### config.mk
export PLATFORM = ihp-sg13g2
export DESIGN_NAME = d_cache_responder
export DESIGN_NICKNAME = d
export VERILOG_FILES = /design/src/rtl/d_cache_responder.sv
export SDC_FILE = /design/constraint.sdc
export NUM_CORES = 2
export LEC_CHECK = 0
export BUFFER_PORTS_ARGS = -buffer_cell sg13g2_buf_2
export CAP_MARGIN = 10
export CORE_ASPECT_RATIO = 2
export CORE_MARGIN = 25
export CORE_UTILIZATION = 60
export CTS_BUF_LIST = sg13g2_buf_2 sg13g2_buf_4 sg13g2_buf_8
export CTS_CLUSTER_DIAMETER = 40
export DETAILED_ROUTE_END_ITERATION = 6
export GPL_TIMING_DRIVEN = 0
export PLACE_DENSITY = 0.9
export RECOVER_POWER = 100
export SETUP_SLACK_MARGIN = 0.2
export SLEW_MARGIN = 20
export SYNTH_ARGS = -nofsm -noshare
export SYNTH_HDL_FRONTEND = slang
export SYNTH_SLANG_ARGS = --single-unit
### constraint.sdc
create_clock -name clk -period 3.5 [get_ports clk]
set_input_delay 0.175 -clock clk [delete_from_list [all_inputs] [get_ports clk]]
set_output_delay 0.175 -clock clk [all_outputs]
set_load 0.01 [all_outputs]
### src/rtl/d_cache_responder.sv
// d_cache_responder: data-side responder behind the load/store queue dispatch port.
// Direct-mapped, write-through, no-write-allocate cache with 4-word lines,
// store-forward bypass for loads, and line refill from memory.
// Optional build macro DC_STATS_EN adds hit/miss counters (hit_count, miss_count).
module d_cache_responder #(
    parameter int ADDR_WIDTH      = 26,
    parameter int DATA_WIDTH      = 32,
    parameter int INDEX_WIDTH     = 4,
    parameter int LSQ_INDEX_WIDTH = 3
) (
    input  logic                       clk,
    input  logic                       rst_n,
    input  logic                       req_valid,
    input  logic                       req_write,
    input  logic [ADDR_WIDTH-1:0]      req_addr,
    input  logic [DATA_WIDTH-1:0]      req_data,
    input  logic                       req_bypass,
    input  logic [DATA_WIDTH-1:0]      req_bypass_data,
    input  logic [LSQ_INDEX_WIDTH-1:0] req_index,
    output logic                       dc_miss,
    output logic                       resp_valid,
    output logic                       resp_is_load,
    output logic [LSQ_INDEX_WIDTH-1:0] resp_index,
    output logic [DATA_WIDTH-1:0]      resp_data,
    output logic                       mem_req_valid,
    output logic                       mem_req_write,
    output logic [ADDR_WIDTH-1:0]      mem_req_addr,
    output logic [DATA_WIDTH-1:0]      mem_req_data,
    input  logic                       mem_req_ready,
    input  logic                       mem_resp_valid,
    input  logic [DATA_WIDTH-1:0]      mem_resp_data
`ifdef DC_STATS_EN
    ,
    output logic [31:0]                hit_count,
    output logic [31:0]                miss_count
`endif
);

    localparam int LINES = 1 << INDEX_WIDTH;
    localparam int TAG_W = ADDR_WIDTH - INDEX_WIDTH - 2;

    typedef enum logic [1:0] {IDLE, STORE_REQ, REFILL_REQ, REFILL_DATA} state_t;

    state_t state, state_n;

    logic [LINES-1:0]      line_valid;
    logic [TAG_W-1:0]      line_tag  [LINES];
    logic [DATA_WIDTH-1:0] line_data [LINES][4];

    logic [1:0]                 beat;
    logic [LSQ_INDEX_WIDTH-1:0] st_index;

    // Request address decode
    logic [1:0]             req_off;
    logic [INDEX_WIDTH-1:0] req_idx;
    logic [TAG_W-1:0]       req_tag;
    assign req_off = req_addr[1:0];
    assign req_idx = req_addr[INDEX_WIDTH+1:2];
    assign req_tag = req_addr[ADDR_WIDTH-1:INDEX_WIDTH+2];

    // The refill target comes from mem_req_addr, which holds the line base
    // untouched until the next memory request is issued.
    logic [INDEX_WIDTH-1:0] fill_idx;
    logic [TAG_W-1:0]       fill_tag;
    assign fill_idx = mem_req_addr[INDEX_WIDTH+1:2];
    assign fill_tag = mem_req_addr[ADDR_WIDTH-1:INDEX_WIDTH+2];

    logic idle, hit, load_miss, load_accept, store_accept, fill_beat, fill_last;
    assign idle         = (state == IDLE);
    assign hit          = line_valid[req_idx] && (line_tag[req_idx] == req_tag);
    assign load_miss    = idle && req_valid && !req_write && !req_bypass && !hit;
    assign load_accept  = idle && req_valid && !req_write && (req_bypass || hit);
    assign store_accept = idle && req_valid && req_write;
    assign fill_beat    = (state == REFILL_DATA) && mem_resp_valid;
    assign fill_last    = fill_beat && (beat == 2'd3);

    // FSM state register
    always_ff @(posedge clk) begin
        if (!rst_n) state <= IDLE;
        else        state <= state_n;
    end

    // Next-state logic and queue hold signal
    always_comb begin
        state_n = state;
        dc_miss = !idle || load_miss;
        case (state)
            IDLE: begin
                if (store_accept)   state_n = STORE_REQ;
                else if (load_miss) state_n = REFILL_REQ;
            end
            STORE_REQ:   if (mem_req_ready) state_n = IDLE;
            REFILL_REQ:  if (mem_req_ready) state_n = REFILL_DATA;
            REFILL_DATA: if (fill_last)     state_n = IDLE;
            default:     state_n = IDLE;
        endcase
    end

    // Registered response, memory request and beat counter
    always_ff @(posedge clk) begin
        if (!rst_n) begin
            resp_valid    <= 1'b0;
            resp_is_load  <= 1'b0;
            resp_index    <= '0;
            resp_data     <= '0;
            mem_req_valid <= 1'b0;
            mem_req_write <= 1'b0;
            mem_req_addr  <= '0;
            mem_req_data  <= '0;
            beat          <= 2'd0;
            st_index      <= '0;
        end else begin
            resp_valid <= 1'b0;
            case (state)
                IDLE: begin
                    if (load_accept) begin
                        resp_valid   <= 1'b1;
                        resp_is_load <= 1'b1;
                        resp_index   <= req_index;
                        resp_data    <= req_bypass ? req_bypass_data
                                                   : line_data[req_idx][req_off];
                    end else if (store_accept) begin
                        mem_req_valid <= 1'b1;
                        mem_req_write <= 1'b1;
                        mem_req_addr  <= req_addr;
                        mem_req_data  <= req_data;
                        st_index      <= req_index;
                    end else if (load_miss) begin
                        mem_req_valid <= 1'b1;
                        mem_req_write <= 1'b0;
                        mem_req_addr  <= {req_addr[ADDR_WIDTH-1:2], 2'b00};
                        mem_req_data  <= '0;
                    end
                end
                STORE_REQ: begin
                    if (mem_req_ready) begin
                        mem_req_valid <= 1'b0;
                        resp_valid    <= 1'b1;
                        resp_is_load  <= 1'b0;
                        resp_index    <= st_index;
                        resp_data     <= '0;
                    end
                end
                REFILL_REQ: begin
                    if (mem_req_ready) begin
                        mem_req_valid <= 1'b0;
                        beat          <= 2'd0;
                    end
                end
                REFILL_DATA: begin
                    if (mem_resp_valid) beat <= beat + 2'd1;
                end
                default: ;
            endcase
        end
    end

    // Line valid bits: cleared by reset, set when the last refill beat lands
    always_ff @(posedge clk) begin
        if (!rst_n)         line_valid <= '0;
        else if (fill_last) line_valid[fill_idx] <= 1'b1;
    end

    // Line data/tag: store-hit update and refill writes (valid gates their use)
    always_ff @(posedge clk) begin
        if (rst_n) begin
            if (store_accept && hit)
                line_data[req_idx][req_off] <= req_data;
            if (fill_beat)
                line_data[fill_idx][beat] <= mem_resp_data;
            if (fill_last)
                line_tag[fill_idx] <= fill_tag;
        end
    end

`ifdef DC_STATS_EN
    // Hit counter on accepted non-bypass load hits, miss counter on refill start
    always_ff @(posedge clk) begin
        if (!rst_n) begin
            hit_count  <= '0;
            miss_count <= '0;
        end else begin
            if (load_accept && !req_bypass) hit_count  <= hit_count + 32'd1;
            if (load_miss)                  miss_count <= miss_count + 32'd1;
        end
    end
`endif

endmodule

After elaboration in Yosys (flattened, before gate mapping)
Memory sizes are Yosys's and may differ from the RTL's.
Index checks and enable logic that the tools add are counted.

word-level totals
  register bits after elaboration = 120
  bits in latches = 0
  memory bits (writable) = 2368
  ROM bits = 0
  output and inout bits = 98
  logic and storage cells = 125
  memories = 2

memory list
  memory     depth  width  rd ports  clocked after Yosys merged registers in  write ports  line  source
  line_data  16     128    1         0                                        1            48    logic [DATA_WIDTH-1:0] line_data [LINES][4];
  line_tag   16     20     1         0                                        1            47    logic [TAG_W-1:0] line_tag [LINES];

operators by class
  add/sub/neg operators = 1
  $mul = 0
  divide/modulo/power cells = 0
  $lt $le $gt $ge = 7
  eq/ne operators = 13
  shift-type cells = 0
  multiplexer cells = 54
  bitwise logic cells = 4
  reduce and logical (&&, ||, !) cells = 32

operator list
  cell                count
  $mux 128            4
  $mux 32             9
  $demux 32 s2        2
  $reduce_or 128->1   1
  $bmux 32 s2         1
  $pmux 32 s2         1
  $mux 26             2
  $eq 20x20->1        1
  $mux 1              18
  $or 16x16->16       1
  $logic_and 1x1->1   13
  $mux 2              6
  $reduce_and 3->1    4
  $lt 4x5->1 const B  2
  $ne 2x2->1 const B  5
  $pmux 2 s4          1
  $reduce_and 4->1    2
  $reduce_bool 2->1   4
  $eq 2x2->1 const B  3
  $ge 3x3->1 const B  2
  $lt 3x1->1 const B  2
  $mux 3              2
  $not 2->3           2
  $pmux 1 s2          3
  other kinds (15)    20

Depth between registers and ports, before layout
  depth in word-level cells = 9
  depth in mapped cells = 18
  depth with buffers taken out = 9

Worst setup path after synthesis
OpenSTA, ideal clock, no wires.

  path type = input -> register
  start point = input port req_addr[4]
  end point = memory line_data[5][10] (netlist name)
  data arrival time = 2029 ps
  data required time = 3382 ps
  slack = 1353 ps
  stages on the path = 16
  path buffers = 7
  cells stage by stage = buf_8 -> buf_16 -> mux4_1 -> mux2_1 -> a221oi_1 -> or2_1 -> and4_1 -> nand4_1 -> buf_4 -> nor4_2 -> buf_8 -> buf_16 -> o21ai_1 -> buf_8 -> buf_16 -> mux2_1

between the ends
  longest elaborated chain between the ends = 8
  elaborated cells on any way between the ends = 11

ends and longest elaborated chain
  what                                                line  source
  start, declared                                     15    input logic [ADDR_WIDTH-1:0] req_addr,
  $mem_v2 16x20 / $bmux 1 s4 (equally long branches)  -
  $eq 20x20->1 / $mux 1 (equally long branches)       70    assign hit = line_valid[req_idx] && (line_tag[req_idx] == req_tag);
  $logic_and 1x1->1                                   70
  $logic_and 1x1->1                                   167   if (store_accept && hit)
  $mux 1                                              167
  $mux 1                                              166   if (rst_n) begin
  $mux 128 (not written as such)                      168   line_data[req_idx][req_off] <= req_data;
  $mux 128 (no line)                                  -
  end, declared                                       48

Parallel ways exist; a longest one is shown, timed or not. The select of a mux whose other input is x is not followed.

Final worst setup path
  start point = input port req_addr[2]
  end point = register resp_data[1]

between the ends
  longest elaborated chain between the ends = 7
  elaborated cells on any way between the ends = 16

ends and longest elaborated chain
  what                                                                       line     source
  $mem_v2 16x128 (tied with other cells)                                     -
  $bmux 32 s2 (tied with other cells)                                        121      : line_data[req_idx][req_off];
  $mux 32 (not written as such) / $logic_and 1x1->1 (equally long branches)  121, 70
  $mux 32 (not written as such) / $logic_or 1x1->1 (equally long branches)   121, 72
  $mux 32 / $logic_and 1x1->1 (equally long branches)                        120, 72
  $mux 32 / $ne 2x1->1 (equally long branches)                               -
  $pmux 32 s2 / $reduce_and 3->1 (equally long branches)                     -
  end signal, assigned                                                       120      resp_data <= req_bypass ? req_bypass_data
  end, declared                                                              24       output logic [DATA_WIDTH-1:0] resp_data,

Parallel ways exist; a longest one is shown, timed or not. The select of a mux whose other input is x is not followed.
A chain may end at the register's enable or synchronous reset.

==> results by group <==
Synthesis
  • Register area share after synthesis: 56.31%
  • Mapped cell area: 216,400 sq um
  • Largest area contributor in the netlist: dfrbpq_1
  • Avg Inst Size Synth: 29.50 sq um
  • Yosys warnings: 1
  • Synth area leaders: dfrbpq_1, mux2_1, mux4_1, buf_16, buf_1
  • Synth top area share: 56.31%
  • FF+latch count, synth: 2,488
  • Post-synth cell types: 34
  • Syn Inst Count: 7,336

Routing
  • Routed wl Metal4: 155.1 mm
  • DRC Markers: 0
  • Wl on Metal2: 309.1 mm
  • Antenna-violating nets left: 0
  • Vias: 85,880
  • Avg WL per Cell: 60.47 um
  • Final wirelength: 689.9 mm
  • Metal3 wire len: 223.6 mm
  • Via/cell ratio: 7.528
  • DRT iter0 DRCs: 10,280
  • Drt first pass iters: 7

Floorplan
  • DIE AREA: 426,900 sq um
  • Tapcells: 0
  • Starting Density: 60.31%
  • Row Count: 224
  • IO Count: 230
  • Die height: 899.4 um
  • Die width: 474.7 um
  • Placeable Area: 358,900 sq um

Critical path
  • Crit path kind: in -> reg
  • CP Capture Type: flip-flop
  • Crit-path leading delay family: buffers and inverters
  • Slowest cell delay on critical path: 0.42 ns
  • CP Cell Sequence: buf_4 > buf_8 > buf_2 > buf_4 > buf_4 > buf_4 > buf_1 > buf_2 > buf_2 > buf_2 > buf_1 > mux4_1 > mux4_1 > mux2_1 > o21ai_1 > o21ai_1 > nand4_1 > o21ai_1
  • Req. time, crit path: 3.89 ns
  • CP arrival: 4.04 ns
  • CP Launch Type: primary input
  • Max FO, Critical Path: 8
  • Critical path buffers and inverters: 11
  • CP max stage cell: o21ai_1

Finish
  • Layout Cells excl Fill: 11,410
  • NumNets Final: 11,380
  • Register Area: 121,900 sq um
  • Layout overhead on the synthesized area: 17.31%
  • Multi-input gate area: 80,250 sq um
  • Fillers: 13,740
  • Share of cells above drive strength 1: 10.36%

CTS
  • CTS tree: built
  • Total CTS buffers: 417
  • Clock latency on the worst-skew pair: 0.53 ns
  • Clock root buffer: buf_8
  • Clk sinks: 2,488
  • Clk slew on worst S/H paths: 0.03 ns
  • Clock buffer depth: 4
  • Htree depth: 6

Worst hold path
  • Hold Path Class: in -> reg

Power and ir drop
  • P_leak: 8514 nW
  • Total power draw: 60.30 mW
  • Maximum vdd ir drop: 9.700 mV
  • PD cells: 237.5 nW/um^2

STA
  • RSZ-0062 raised after global routing: false
  • Final Skew: 0.03641 ns
  • Min Clock Period, post-route: 3.650 ns
  • Fin. max-slew vios: 0
  • Part of the cycle the worst path needs: 104.3%
  • Worst Max-Slew Pin Slew: 0.8944 ns
  • Hold Vio Cnt, Final: 0
  • Max-fanout violation count: 4
  • Fmax: 273.9 MHz
  • Hold slack: 0.1303 ns
  • Setup slack after layout: -0.1503 ns
  • Worst relative slew slack: 64.33%
  • Final Setup Violations: 7

Run status
  • Outcome: finished with violations
  • Failing checks: fanout limit, setup timing

Placed design
  • Place WS: -2.146 ns
  • Port bufs: 209
  • Placed insts: 10,730
  • Final Wtd Congestion: 0.5735
  • Final HPWL DP: 554.1 mm

Global routing
  • GR Overflow Total: 0
  • First-pass GRT wire length: 899.7 mm
  • Initial antenna violation count: 8
  • Vias in the first global route: 80,850
  • Total Routing Usage GR: 20.23%
  • Largest net degree at the start of global routing: 9

Run
  • Max-Cap Viols: 0
## timing repair
action / CTS / global route
pin swaps: 3 / 6
setup endpoints to repair: 2107 / 941
resized for setup: 111 / 77
hold buffers: 93 / 4
hold endpoints to repair: 96 / 6
setup buffers: 1 / 1
## area by class of cell
type	instances	area share, %
multi-input cells	3925	31.60
diodes	11	0.02358
clock buffers	479	4.450
repair buffers	1005	3.457
inverters	19	0.04145
tie cells	2488	7.112
clock inverters	90	0.2765
plain buffers	903	5.031
flip-flops and latches	2488	48.00
## where the power goes
part	total [mW]	switching (mW)	internal, mW
registers	38.6	0.0389	38.6
clock network	18.3	8.12	10.2
logic	3.35	1.97	1.38
total	60.3	10.1	50.2
## sequential cells by signal, summed over array words and instances, names as in the netlist, 3 cells and up
| name | cells |
|---|---|
| line_tag | 320 |
| line_data | 2048 |
| resp_index | 3 |
| mem_req_data | 32 |
| resp_data | 32 |
| mem_req_addr | 26 |
| st_index | 3 |
| line_valid | 16 |
## kinds of logic (layout without fill, tap and decap cells)
logic type,after synthesis,count (layout),synth area share [%]
multiplexers,3290,3290,34.33
buffers and inverters,922,2496,6.610
other,1,2499,0.003353
flip-flops,2488,2488,56.31
AO/OA/AOI/OAI,211,211,0.9656
XOR/XNOR,22,22,0.1475
AND/OR/NAND/NOR,402,402,1.633
## routing by layer
metal   up-vias  share of wire [%]  global-route usage, %
Metal5        -               0.31                0.08107
Metal4      287                 22                  13.51
Metal3     7188                 32                  23.19
Metal2    42930                 45                  47.74
Metal1    35470                  -                      -
## cells in the mapped netlist, drive strengths merged
master / count
a21o: 25
a21oi: 14
a221oi: 14
a22oi: 5
and2: 45
and3: 6
and4: 5
buf: 903
dfrbpq: 2488
inv: 19
mux2: 2558
mux4: 732
nand2: 137
nand2b: 19
nand3: 24
nand4: 38
nor2: 68
nor2b: 13
nor3: 24
nor4: 14
o21ai: 153
or2: 6
or3: 1
or4: 2
tiehi: 1
xnor2: 15
xor2: 7
## worst reg2reg max path, delay by kind of cell (launching register included)
family          cells  stage delay [ns]
buf+inv             6             1.20
mux                 3             0.63
compound gates      2             0.48
simple gates        4             0.73
flops               1             0.18
## worst paths after layout
| kind | start | endpoint | slack (ns) | cells past startpoint |
|---|---|---|---|---|
| min | req_bypass_data[15] | resp_data[15]$_SDFFE_PN0P_ | 0.13 | 4 |
| min reg2reg | mem_req_data[3]$_SDFFE_PN0P_ | mem_req_data[3]$_SDFFE_PN0P_ | 0.29 | 2 |
| max | req_addr[2] | resp_data[1]$_SDFFE_PN0P_ | -0.15 | 18 |
| max reg2reg | line_tag[13][13]$_DFFE_PP_ | line_data[7][81]$_DFFE_PP_ | 0.15 | 15 |
## placed cells by master, fill, tap and decap left out, drive strengths merged, types with 6 or more instances in the layout
master          n
a221oi         14
and3            6
nand2         137
nor2           68
and2           45
dlygate4sd3    97
nand3          24
nor4           14
mux4          732
antennanp      11
buf          2290
tiehi        2488
or2             6
o21ai         153
inv           109
a21oi          14
xor2            7
a21o           25
nor2b          13
nor3           24
dfrbpq       2488
mux2         2558
nand4          38
xnor2          15
nand2b         19
## per-stage QoR
step / util, % / setup TNS, ns / area (sq um)
finish: 70.75 / -0.3105 / 253900
detailed placement: 67.28 / -2027.54 / 241400
global placement: 65.87 / 0 / 236400
global route: 70.74 / 0 / 253900
CTS: 71.12 / 0 / 255200
floorplan: - / 0 / 234500
Note: power is estimated with default switching activity, not from simulation.
